`config.mk`:
```
export PLATFORM = asap7
export DESIGN_NAME = saturation_ctrl
export DESIGN_NICKNAME = d
export VERILOG_FILES = /design/src/rtl/saturation_ctrl_pkg.sv /design/src/rtl/saturation_ctrl_ramp_step.sv /design/src/rtl/saturation_ctrl.sv
export SDC_FILE = /design/constraint.sdc
export NUM_CORES = 1
export LEC_CHECK = 0
export ABC_AREA = 0
export BUFFER_PORTS_ARGS = -buffer_cell BUFx2_ASAP7_75t_R
export CAP_MARGIN = 20
export CORE_MARGIN = 1.5
export CORE_UTILIZATION = 50
export CORNER = WC
export DETAILED_ROUTE_END_ITERATION = 12
export GPL_TIMING_DRIVEN = 0
export PLACE_DENSITY = 0.82
export SLEW_MARGIN = 20
export SYNTH_ARGS = -nofsm -noshare
export SYNTH_HDL_FRONTEND = slang
export SYNTH_SLANG_ARGS = --single-unit
```
`constraint.sdc`:
```
# times in ps, capacitances in fF
create_clock -name clk -period 385 [get_ports clk]
set_input_delay 0 -clock clk [delete_from_list [all_inputs] [get_ports clk]]
set_output_delay 0 -clock clk [all_outputs]
set_load 0.5 [all_outputs]
```
`src/rtl/saturation_ctrl_pkg.sv`:
```
// Shared imager definitions for the saturation control block: pixel-stream
// dtype codes (as macros, used in port widths) and the controller state encodings.
// Latency: n/a (definitions only). Backpressure: n/a.
//
// Optional feature macro: SATURATION_CTRL_RAMP_EN (adds the RAMP state).
`ifndef SATURATION_CTRL_PKG_SV
`define SATURATION_CTRL_PKG_SV

`ifndef DTYPE_WIDTH
`define DTYPE_WIDTH       4
`define DTYPE_PIXEL       4'h0
`define DTYPE_FRAME_START 4'h1
`define DTYPE_LINE_START  4'h2
`define DTYPE_LINE_END    4'h3
`define DTYPE_FRAME_END   4'h4
`endif

package saturation_ctrl_pkg;

    // Controller state encodings. RAMP is only reachable when the ramp
    // feature is compiled in; its code stays reserved otherwise.
    localparam logic [1:0] SAT_ST_IDLE  = 2'd0;
    localparam logic [1:0] SAT_ST_ARMED = 2'd1;
    localparam logic [1:0] SAT_ST_RAMP  = 2'd2;

    typedef enum logic [1:0] {
        ST_IDLE  = SAT_ST_IDLE,
`ifdef SATURATION_CTRL_RAMP_EN
        ST_RAMP  = SAT_ST_RAMP,
`endif
        ST_ARMED = SAT_ST_ARMED
    } sat_state_e;

    // A frame boundary is a valid beat carrying the frame-end dtype.
    function automatic logic sat_is_frame_end(input logic                    dv,
                                              input logic [`DTYPE_WIDTH-1:0] dt);
        return dv && (dt == `DTYPE_FRAME_END);
    endfunction

endpackage

`endif

```
`src/rtl/saturation_ctrl_ramp_step.sv`:
```
// saturation_ramp_step: one per-frame strength update toward a target.
// Latency: combinational. Backpressure: none.
// Ports: cur/target/step (W bits) in; next (W bits) and done out.
//   done = step is zero (jump) or target is within one step of cur.
//   next = target when done, else cur moved by exactly step toward target.
module saturation_ramp_step #(
    parameter int W = 8
) (
    input  logic [W-1:0] cur,
    input  logic [W-1:0] target,
    input  logic [W-1:0] step,
    output logic [W-1:0] next,
    output logic         done
);

    // One extra bit so differences and sums never wrap silently.
    logic [W:0] w_cur;
    logic [W:0] w_tgt;
    logic [W:0] w_step;
    logic [W:0] w_diff;
    logic [W:0] w_sum;
    logic       w_up;

    always_comb begin
        w_cur  = {1'b0, cur};
        w_tgt  = {1'b0, target};
        w_step = {1'b0, step};
        w_up   = (w_tgt > w_cur);
        w_diff = w_up ? (w_tgt - w_cur) : (w_cur - w_tgt);
        done   = (w_step == '0) || (w_diff <= w_step);

        if (done) begin
            w_sum = w_tgt;
        end else if (w_up) begin
            w_sum = w_cur + w_step;
        end else begin
            w_sum = w_cur - w_step;
        end

        // When not done the move stays strictly inside [cur, target], so the
        // top bit is never set; the clamp only pins the range by construction.
        if (w_sum[W]) begin
            next = w_up ? {W{1'b1}} : '0;
        end else begin
            next = w_sum[W-1:0];
        end
    end

endmodule

```
`src/rtl/saturation_ctrl.sv`:
```
// saturation_ctrl: frame-synchronous update of saturation enable/strength.
// Latency: outputs change one cycle after a frame_end beat; config latched in one cycle.
// Backpressure: none; the pixel stream is only observed and cfg_we is always accepted.
//
// Ports:
//   clk, resetb          clock, async active-low reset
//   dvi, dtypei          pixel-stream valid and data type (frame_end detection)
//   cfg_we               write strobe latching cfg_enable/cfg_strength/cfg_step
//   enable, strength     registered controls to the saturation datapath
//   busy                 registered, high while a change is pending or ramping
//
// Optional macro SATURATION_CTRL_RAMP_EN: per-frame ramp limited by cfg_step.
// Without it cfg_step is ignored and every update jumps straight to target.
`ifndef DTYPE_WIDTH
`define DTYPE_WIDTH       4
`define DTYPE_PIXEL       4'h0
`define DTYPE_FRAME_START 4'h1
`define DTYPE_LINE_START  4'h2
`define DTYPE_LINE_END    4'h3
`define DTYPE_FRAME_END   4'h4
`endif

module saturation_ctrl
    import saturation_ctrl_pkg::*;
#(
    parameter int STRENGTH_WIDTH = 8
) (
    input  logic                      clk,
    input  logic                      resetb,
    input  logic                      dvi,
    input  logic [`DTYPE_WIDTH-1:0]   dtypei,
    input  logic                      cfg_we,
    input  logic                      cfg_enable,
    input  logic [STRENGTH_WIDTH-1:0] cfg_strength,
    input  logic [STRENGTH_WIDTH-1:0] cfg_step,
    output logic                      enable,
    output logic [STRENGTH_WIDTH-1:0] strength,
    output logic                      busy
);

    sat_state_e                r_state;
    logic                      r_enable;
    logic [STRENGTH_WIDTH-1:0] r_strength;
    logic                      r_busy;
    logic [STRENGTH_WIDTH-1:0] r_target;
    logic                      r_pend_en;

    logic                      w_frame_end;
    logic [STRENGTH_WIDTH-1:0] w_step;
    logic [STRENGTH_WIDTH-1:0] w_next;
    logic                      w_done;

    assign w_frame_end = sat_is_frame_end(dvi, dtypei);

`ifdef SATURATION_CTRL_RAMP_EN
    logic [STRENGTH_WIDTH-1:0] r_step;
    assign w_step = r_step;
`else
    // A zero step makes the update a plain jump to target.
    logic w_unused_step;
    assign w_step        = '0;
    assign w_unused_step = ^cfg_step;
`endif

    // Update uses the latched (pre-write) target/step, so a write arriving on
    // the frame_end beat only takes effect at the following boundary.
    saturation_ramp_step #(
        .W      (STRENGTH_WIDTH)
    ) u_ramp_step (
        .cur    (r_strength),
        .target (r_target),
        .step   (w_step),
        .next   (w_next),
        .done   (w_done)
    );

    always_ff @(posedge clk or negedge resetb) begin
        if (!resetb) begin
            r_state    <= ST_IDLE;
            r_enable   <= 1'b0;
            r_strength <= '0;
            r_busy     <= 1'b0;
            r_target   <= '0;
            r_pend_en  <= 1'b0;
`ifdef SATURATION_CTRL_RAMP_EN
            r_step     <= '0;
`endif
        end else begin
            if (cfg_we) begin
                r_target  <= cfg_strength;
                r_pend_en <= cfg_enable;
`ifdef SATURATION_CTRL_RAMP_EN
                r_step    <= cfg_step;
`endif
            end

            case (r_state)
                ST_IDLE: begin
                    // A bare frame_end in IDLE leaves everything untouched.
                    if (cfg_we) begin
                        r_state <= ST_ARMED;
                        r_busy  <= 1'b1;
                    end
                end

                ST_ARMED: begin
                    if (w_frame_end) begin
                        r_enable   <= r_pend_en;
                        r_strength <= w_next;
                        if (cfg_we) begin
                            // New write lands on the boundary: re-arm for it.
                            r_state <= ST_ARMED;
                            r_busy  <= 1'b1;
                        end else if (w_done) begin
                            r_state <= ST_IDLE;
                            r_busy  <= 1'b0;
                        end
`ifdef SATURATION_CTRL_RAMP_EN
                        else begin
                            r_state <= ST_RAMP;
                            r_busy  <= 1'b1;
                        end
`endif
                    end
                end

`ifdef SATURATION_CTRL_RAMP_EN
                ST_RAMP: begin
                    // enable was already applied on entry; only strength moves.
                    // A write here just retargets the ramp in progress.
                    if (w_frame_end) begin
                        r_strength <= w_next;
                        if (cfg_we || !w_done) begin
                            r_state <= ST_RAMP;
                            r_busy  <= 1'b1;
                        end else begin
                            r_state <= ST_IDLE;
                            r_busy  <= 1'b0;
                        end
                    end
                end
`endif

                default: begin
                    r_state <= ST_IDLE;
                    r_busy  <= 1'b0;
                end
            endcase
        end
    end

    assign enable   = r_enable;
    assign strength = r_strength;
    assign busy     = r_busy;

endmodule

```
# == Word level (Yosys, flattened, before mapping) ==
# Index checks and enable logic that the tools add are counted.
# op_classes
n_addsub,0
n_mul,0
div,0
order_cmp,0
eq_ne,4
shifts,0
n_mux,8
bitwise_logic,0
reduce_logical,4
# ops
operator,count
4-bit by 3-bit equality test with 1-bit output (second input constant),1
1-bit two-way mux,4
2-bit two-way mux,2
2-bit inequality test (second input constant),2
2-bit one-hot mux with 2 select lines,1
2-bit AND reduction,2
2-bit by 1-bit equality test with 1-bit output (second input constant),1
2-bit zero test,1
1-bit one-hot mux with 2 select lines,1
1-bit logical AND,1
# totals
ff_bits,21
latch_bits,0
ramBits,0
romBits,0
in_bits,25
out_inout_bits,10
n_memories,0

# == Longest topological paths before layout ==
# Gate-level depths: netlist (run 1).
# logic_depth
word_depth,4
mapped_depth,5

# == Cells and area by module ==
# A second synthesis (run 1) with hierarchy kept.
# unflattened
hier_cells,388
hier_area_um2,46.175
# by_module_without_submodules
module,n_inst,cells_each,area_each_um2
saturation_ramp_step,1,301,33.607
saturation_ctrl,1,87,12.568

# == Worst setup path before layout (run 1) ==
# No wires, ideal clock.
# synth_path
path_kind,reg2reg
startpoint,reg busy (netlist name)
endpoint,"reg r_enable, in the netlist enable"
setup_ps,34.0
arrival_ps,244.4
required_ps,351.0
setup_slack_ps,106.6
stages_incl_launch_ff,6
synth_period_minus_slack_ps,278.4
cell_sequence,DFFASRHQNx1 BUFx6f INVx4 AND4x1 BUFx3 OA21x2
# synth_lines
element,line,rtl
end signal: assignment,saturation_ctrl.sv:108,r_enable <= r_pend_en;
end: declaration,saturation_ctrl.sv:42,logic r_enable;

==> results of run 1 <==
power groups by stage:
stage	Clock, uW	Sequential, uW	Combinational [uW]
2_1_floorplan	0	53.1	17.5
3_3_place_gp	0	53.3	28.1
3_5_place_dp	0	53.4	28.6
4_1_cts	21.5	52.2	33.4
5_1_grt	22.7	52.6	35.6
6_report	21.4	52.2	33.2
cell type report:
| class | count | area [um^2] |
|---|---|---|
| Sequential cell | 19 | 7.20 |
| Fill cell | 118 | 5.58 |
| Multi-Input combinational cell | 43 | 4.17 |
| Timing Repair Buffer | 55 | 4.01 |
| Tap cell | 36 | 1.05 |
| Inverter | 20 | 0.919 |
| Tie cell | 19 | 0.831 |
| Buffer | 6 | 0.612 |
| Clock buffer | 4 | 0.292 |
cells in the mapped netlist:
cell	number
AND2x2	1
AND4x1	1
AO21x1	10
BUFx2	2
BUFx3	2
BUFx6f	2
DFFASRHQNx1	19
INVx1	19
INVx4	1
NAND2x1	1
NOR2x1	10
OA21x2	9
OR2x2	1
OR3x1	1
OR5x1	9
TIEHIx1	1
per-stage QoR:
| stage | hold slack, ps | power, uW | area [um^2] | instances |
|---|---|---|---|---|
| after floorplan | -28.2 | 70.6 | 13.7 | 107 |
| after global placement | 23.2 | 81.4 | 16.6 | 168 |
| after detailed placement | 24.6 | 82.0 | 16.6 | 168 |
| after CTS | 6.22 | 107 | 19.1 | 202 |
| after global routing | 6.47 | 111 | 19.1 | 202 |
| final | 6.80 | 107 | 19.1 | 202 |
path summary, 6_finish.rpt:
kind	to	slack, ps	cells after the start
worst min-delay path	r_target[6]$_DFFE_PN0P_	7	4
worst max register to register	strength[6]$_DFFE_PN0P_	90	5
worst min register to register	strength[7]$_DFFE_PN0P_	104	2
min in group asynchronous	r_target[5]$_DFFE_PN0P_	7	4
worst max-delay path	strength[6]$_DFFE_PN0P_	90	5
max in group asynchronous	strength[0]$_DFFE_PN0P_	340	4
kinds of logic (layout without fill, tap and decap cells):
| kind of cell | Yosys count | in the layout | synth area share [%] |
|---|---|---|---|
| other | 1 | 19 | 0.338 |
| AO/OA/AOI/OAI | 19 | 19 | 13.9 |
| AND/OR/NAND/NOR | 24 | 24 | 18.4 |
| buffers and inverters | 26 | 85 | 11.8 |
| flip-flops | 19 | 19 | 55.6 |
worst register-to-register path, stage delays in order, from the launching register on:
cell and delay (ps):
DFFASRHQNx1 102, BUFx6f 41, INVx4 13, AND4x1 41
BUFx3 38, OA21x2 36
state kept, by name, summed over array words and instances (netlist names):
signal	flops
r_target	8
strength	8
busy	1
enable	1
r_pend_en	1
per-layer routing:
metal	track usage (%)	wire length (um)
M2	9.61	87
M3	10.5	119
M4	2.09	28
M5	2.50	13
M6	0	0
M7	0	0
==> flow_summary.toml, run 1 <==
[cts]
cts.sinks = 19
clock_latency_ps = 66
cts_tree = "done"
cts.clk_slew.worst_paths_ps = 48
cts-hold-fix-buffers = 30
post_cts_resized = 0
cts_root_buf = "BUFx2"
htreeDepth = 1
cts_inserted_buffers = 3
cts_setup_buffers = 0
clockBufferDepth = 2

[floorplan]
fp-row-count = 18
dieWidth_um = 8.09
core-area_um2 = 24.7
start_util_pct = 52.5
ios = 35
dieHeight_um = 8.09
dieArea_um2 = 65.4

[synthesis]
yosysWarnings = 1
ys_top_cells_by_area = "DFFASRHQNx1 56%, OR5x1 8.1%, OA21x2 7.1%, AO21x1 6.8%, NOR2x1 6.8%"
syn-cell-area_um2 = 12.9
synth.distinct_cells = 16
syn_area_per_cell_um2 = 0.145
postSynthCellCount = 89
ys_seq_elements = 19
yosys.area.top_type_share_pct = 55.6
synth.largest_area_cell = "DFFASRHQNx1"
seq_area_frac_synth_pct = 55.6

[sta]
worst_slack_ps = 89.8
min_period_over_period_pct = 76.7
fin_skew_ps = 4.53
tns_ps = 0
setup_viol = 0
slew_headroom_pct = 61.8
fmaxAchievable_ghz = 3.39
finalCriticalPeriod_ps = 295
rsz0062_at_grt = "no"
drv_slew = 0
tightest_slew_ps = 122
hold_violations = 0

[detailed_routing]
drcViolationCount = 0
via_per_inst = 5.11
post_drt_wl_per_cell_um = 1.23
finalWirelength_um = 248
ant_nets = 0
vias = 1032
dr.pass1.iters = 4
drt_iter0_drc = 8

[power]
pwr-share-clk_pct = 20.0
swShare_pct = 27.9
peakVddDrop_uv = 2730
power_frac_seq_pct = 48.9
power_switching_uw = 29.8
power_per_cell_area_nw_per_um2 = 5600
p_int_uw = 76.9
power_leakage_uw = 0.173
pwr-share-comb_pct = 31.1

[global_routing]
grt_use_total_pct = 5.06
grt_pass1_vias = 1077
grt_max_degree = 20
grt_pass1_wl_um = 436
grt_overflow_total = 0

[final_layout]
syn_to_final_growth_pct = 47.4
final_common_cell = "BUFx2"
drive_gt1_share_pct = 46.4
diodes = 0
layout_common_cells = "61 x BUFx2, 19 x INVx1, 19 x DFFASRHQNx1, 19 x TIEHIx1"
final_util_pct = 77.4
fin_nets = 192

[placement]
dp_hpwl_um = 176
place.gp.congestion = 0.489
dp_slack_ps = 95.8
port_buffers = 25

[worst_setup_path]
r2r_start = "busy$_DFFE_PN0P_"
arrival_ps = 336
critPathBufInv = 3
critPathCaptureType = "flip-flop"
worst-setup-path-type = "flip-flop to flip-flop"
worst_setup_path_start_kind = "flip-flop"
cp_top_family = "flip-flops"
max_stage_delay_ps = 102
critPathLaunch = "busy$_DFFE_PN0P_"
crit_slowest_cell = "DFFASRHQNx1"
path_cells = "BUFx6f, INVx4, AND4x1, BUFx3, OA21x2"
cp_max_fo = 10
cp.required_ps = 426

[worst_hold_path]
hold_class = "input pin to flip-flop"
min_from = "cfg_we"

[outcome]
status = "finished clean"

[run]
cap_violations = 0
No activity file was read; power rests on OpenSTA's default activity.
==> inputs of run 2 (changes only) <==
--- a/config.mk
+++ b/config.mk
@@ -5,11 +5,11 @@
 export SDC_FILE = /design/constraint.sdc
 export NUM_CORES = 1
 export LEC_CHECK = 0
-export ABC_AREA = 0
+export ABC_AREA = 1
 export BUFFER_PORTS_ARGS = -buffer_cell BUFx2_ASAP7_75t_R
 export CAP_MARGIN = 20
 export CORE_MARGIN = 1.5
-export CORE_UTILIZATION = 50
+export CORE_UTILIZATION = 51
 export CORNER = WC
 export DETAILED_ROUTE_END_ITERATION = 12
 export GPL_TIMING_DRIVEN = 0
==> constraint.sdc (replaced) <==
# times in ps, capacitances in fF
create_clock -name clk -period 300 [get_ports clk]
set_input_delay 0 -clock clk [delete_from_list [all_inputs] [get_ports clk]]
set_output_delay 0 -clock clk [all_outputs]
set_load 0.5 [all_outputs]
==> flow_summary.toml, run 2 <==
[synthesis]
syn_area_per_cell_um2 = 0.151
synthFlopType = "DFFASRHQNx1"
ys_seq_elements = 19
yosysWarnings = 1
synth_common_cells = "19 x DFFASRHQNx1, 18 x INVx1, 10 x AO21x1"
synth.most_common_cell = "DFFASRHQNx1"
async_reset_ff_share_pct = 100
seq_area_frac_synth_pct = 49.6
postSynthCellCount = 96
synth.largest_area_cell = "DFFASRHQNx1"
synth.distinct_cells = 16
syn-cell-area_um2 = 14.5
yosys.area.top_type_share_pct = 49.6
ys_top_cells_by_area = "DFFASRHQNx1 50%, NAND3x1 9.9%, OAI21x1 7.2%, AO21x1 6.0%, INVx1 5.4%"

[final_layout]
n_fill_cell = 137
layout_common_cells = "61 x BUFx2, 19 x DFFASRHQNx1, 19 x TIEHIx1"
final_common_cell = "BUFx2"
register_area_um2 = 7.20
drive_gt1_share_pct = 41.4
diodes = 0
fin_nets = 200
syn_to_final_growth_pct = 43.2
multiInputGateArea_um2 = 5.90

[sta]
finalCriticalPeriod_ps = 287
hold_violations = 0
drv_slew = 0
tns_ps = 0
slew_headroom_pct = 60.6
fmaxAchievable_ghz = 3.48
min_period_over_period_pct = 95.8
worst_hold_slack_ps = 6.79
rsz0062_at_grt = "no"
fin_skew_ps = 5.04
setup_viol = 0
tightest_slew_ps = 126

[detailed_routing]
via_per_inst = 4.76
finalWirelength_um = 276
ant_nets = 0
dr.pass1.iters = 2
drt_iter0_drc = 12
post_drt_wl_per_cell_um = 1.30
vias = 1010
drcViolationCount = 0

[cts]
clockBufferDepth = 2
cts_root_buf = "BUFx2"
cts_inserted_buffers = 3
htreeDepth = 1
cts_tree = "done"
post_cts_resized = 0
cts.clk_slew.worst_paths_ps = 49
cts.sinks = 19
clock_latency_ps = 67

[outcome]
status = "finished clean"

[global_routing]
grt_pass1_vias = 1075
grt_overflow_total = 0
grt_max_degree = 20
grt_pass1_wl_um = 473
grt_use_total_pct = 5.31

[floorplan]
dieArea_um2 = 69.4
dieWidth_um = 8.33
core-area_um2 = 27.1
ios = 35
dieHeight_um = 8.33
fp-row-count = 19
start_util_pct = 53.4

[worst_setup_path]
ff2ff_path_depth = 4
worst_setup_path_start_kind = "flip-flop"
cp.required_ps = 300
arrival_ps = 287
critPathCaptureType = "output pin"
worst-setup-path-type = "flip-flop to output pin"
cp_top_family = "buffers and inverters"
cp_max_fo = 10
path_cells = "BUFx6f, INVx2, BUFx6f, BUFx2"
crit_top_cell = "BUFx6f"
critPathBufInv = 4
cp_num_cells = 4
max_stage_delay_ps = 102
crit_slowest_cell = "DFFASRHQNx1"

[worst_hold_path]
hold_depth = 4
hold_class = "input pin to flip-flop"

[power]
peakVddDrop_uv = 3600
power_per_cell_area_nw_per_um2 = 6350
power_leakage_uw = 0.182

[placement]
dp_hpwl_um = 190
place.gp.congestion = 0.475
port_buffers = 25

[run]
cap_violations = 0
## run 2: changes by cell type in the layout (fill, tap and decap cells not counted), moves of 8 or more
cell | before | now
OA21x2 | 9 | 0
OR5x1 | 9 | 0
NAND3x1 | 0 | 9
NAND2x1 | 1 | 9
OAI21x1 | 0 | 9
## run 2: tightest hold or removal path, cell delays in order
cell    delay, ps
BUFx3          31
NOR2x1         19
AO21x1         27
BUFx2          27
## run 2: cell type report
type | instances | area share (%)
tap | 38 | 5.33
sequential | 19 | 34.7
tie | 19 | 4.00
buffer | 4 | 2.18
multi-input combinational | 52 | 28.4
timing repair buffer | 56 | 19.6
clock buffer | 4 | 1.40
inverter | 20 | 4.35
## run 2: cells by family after synthesis
logic type	Yosys count	synth area share [%]
and+or+nand+nor	33	27.4
buffers and inverters	24	9.35
AOI/OAI and AO/OA	19	13.3
DFF	19	49.6
other	1	0.302
## run 2: metrics by stage
step | worst slack [ps] | util [%] | total power, uW | cells | area [um^2]
3_5_place_dp | 31.2 | 67.1 | 99.0 | 177 | 18.2
2_1_floorplan | 43.4 | - | 85.8 | 114 | 15.3
4_1_cts | 10.5 | 76.5 | 132 | 212 | 20.8
5_1_grt | 1.59 | 76.5 | 138 | 212 | 20.8
3_3_place_gp | 35.4 | 67.1 | 98.1 | 177 | 18.2
6_report | 12.6 | 76.5 | 132 | 212 | 20.8
## run 2: repair_timing
| action | in CTS | in global routing |
|---|---|---|
| hold buffers | 30 | 0 |
| setup endpoints to repair | 1 | 0 |
| endpoints found under the hold margin | 28 | 0 |
| setup buffers | 1 | 0 |
## run 2: report_power, final
part | total, uW | switching (uW) | internal [uW]
sequential | 60.8 | 3.58 | 57.2
clock | 28.1 | 17.5 | 10.6
combinational | 42.9 | 21.5 | 21.3
## run 2: metal layers
layer	track usage [%]	up-vias	wire length [um]	share of wire (%)
M1	-	427	-	-
M2	10.0	506	86	31
M3	11.6	61	141	51
M4	2.21	16	35	13
M5	2.00	0	13	4.7
M6	0	0	0	0
M7	0	-	0	0
## run 2: worst paths after layout
| check | start | slack (ps) | end |
|---|---|---|---|
| worst min register to register | strength[2]$_DFFE_PN0P_ | 95 | strength[2]$_DFFE_PN0P_ |
| worst min-delay path | cfg_we | 7 | r_target[6]$_DFFE_PN0P_ |
| min in group asynchronous | resetb | 9 | strength[5]$_DFFE_PN0P_ |
| worst max-delay path | busy$_DFFE_PN0P_ | 13 | busy |
| max in group asynchronous | resetb | 253 | r_pend_en$_DFFE_PN0P_ |
| worst max register to register | busy$_DFFE_PN0P_ | 40 | strength[4]$_DFFE_PN0P_ |
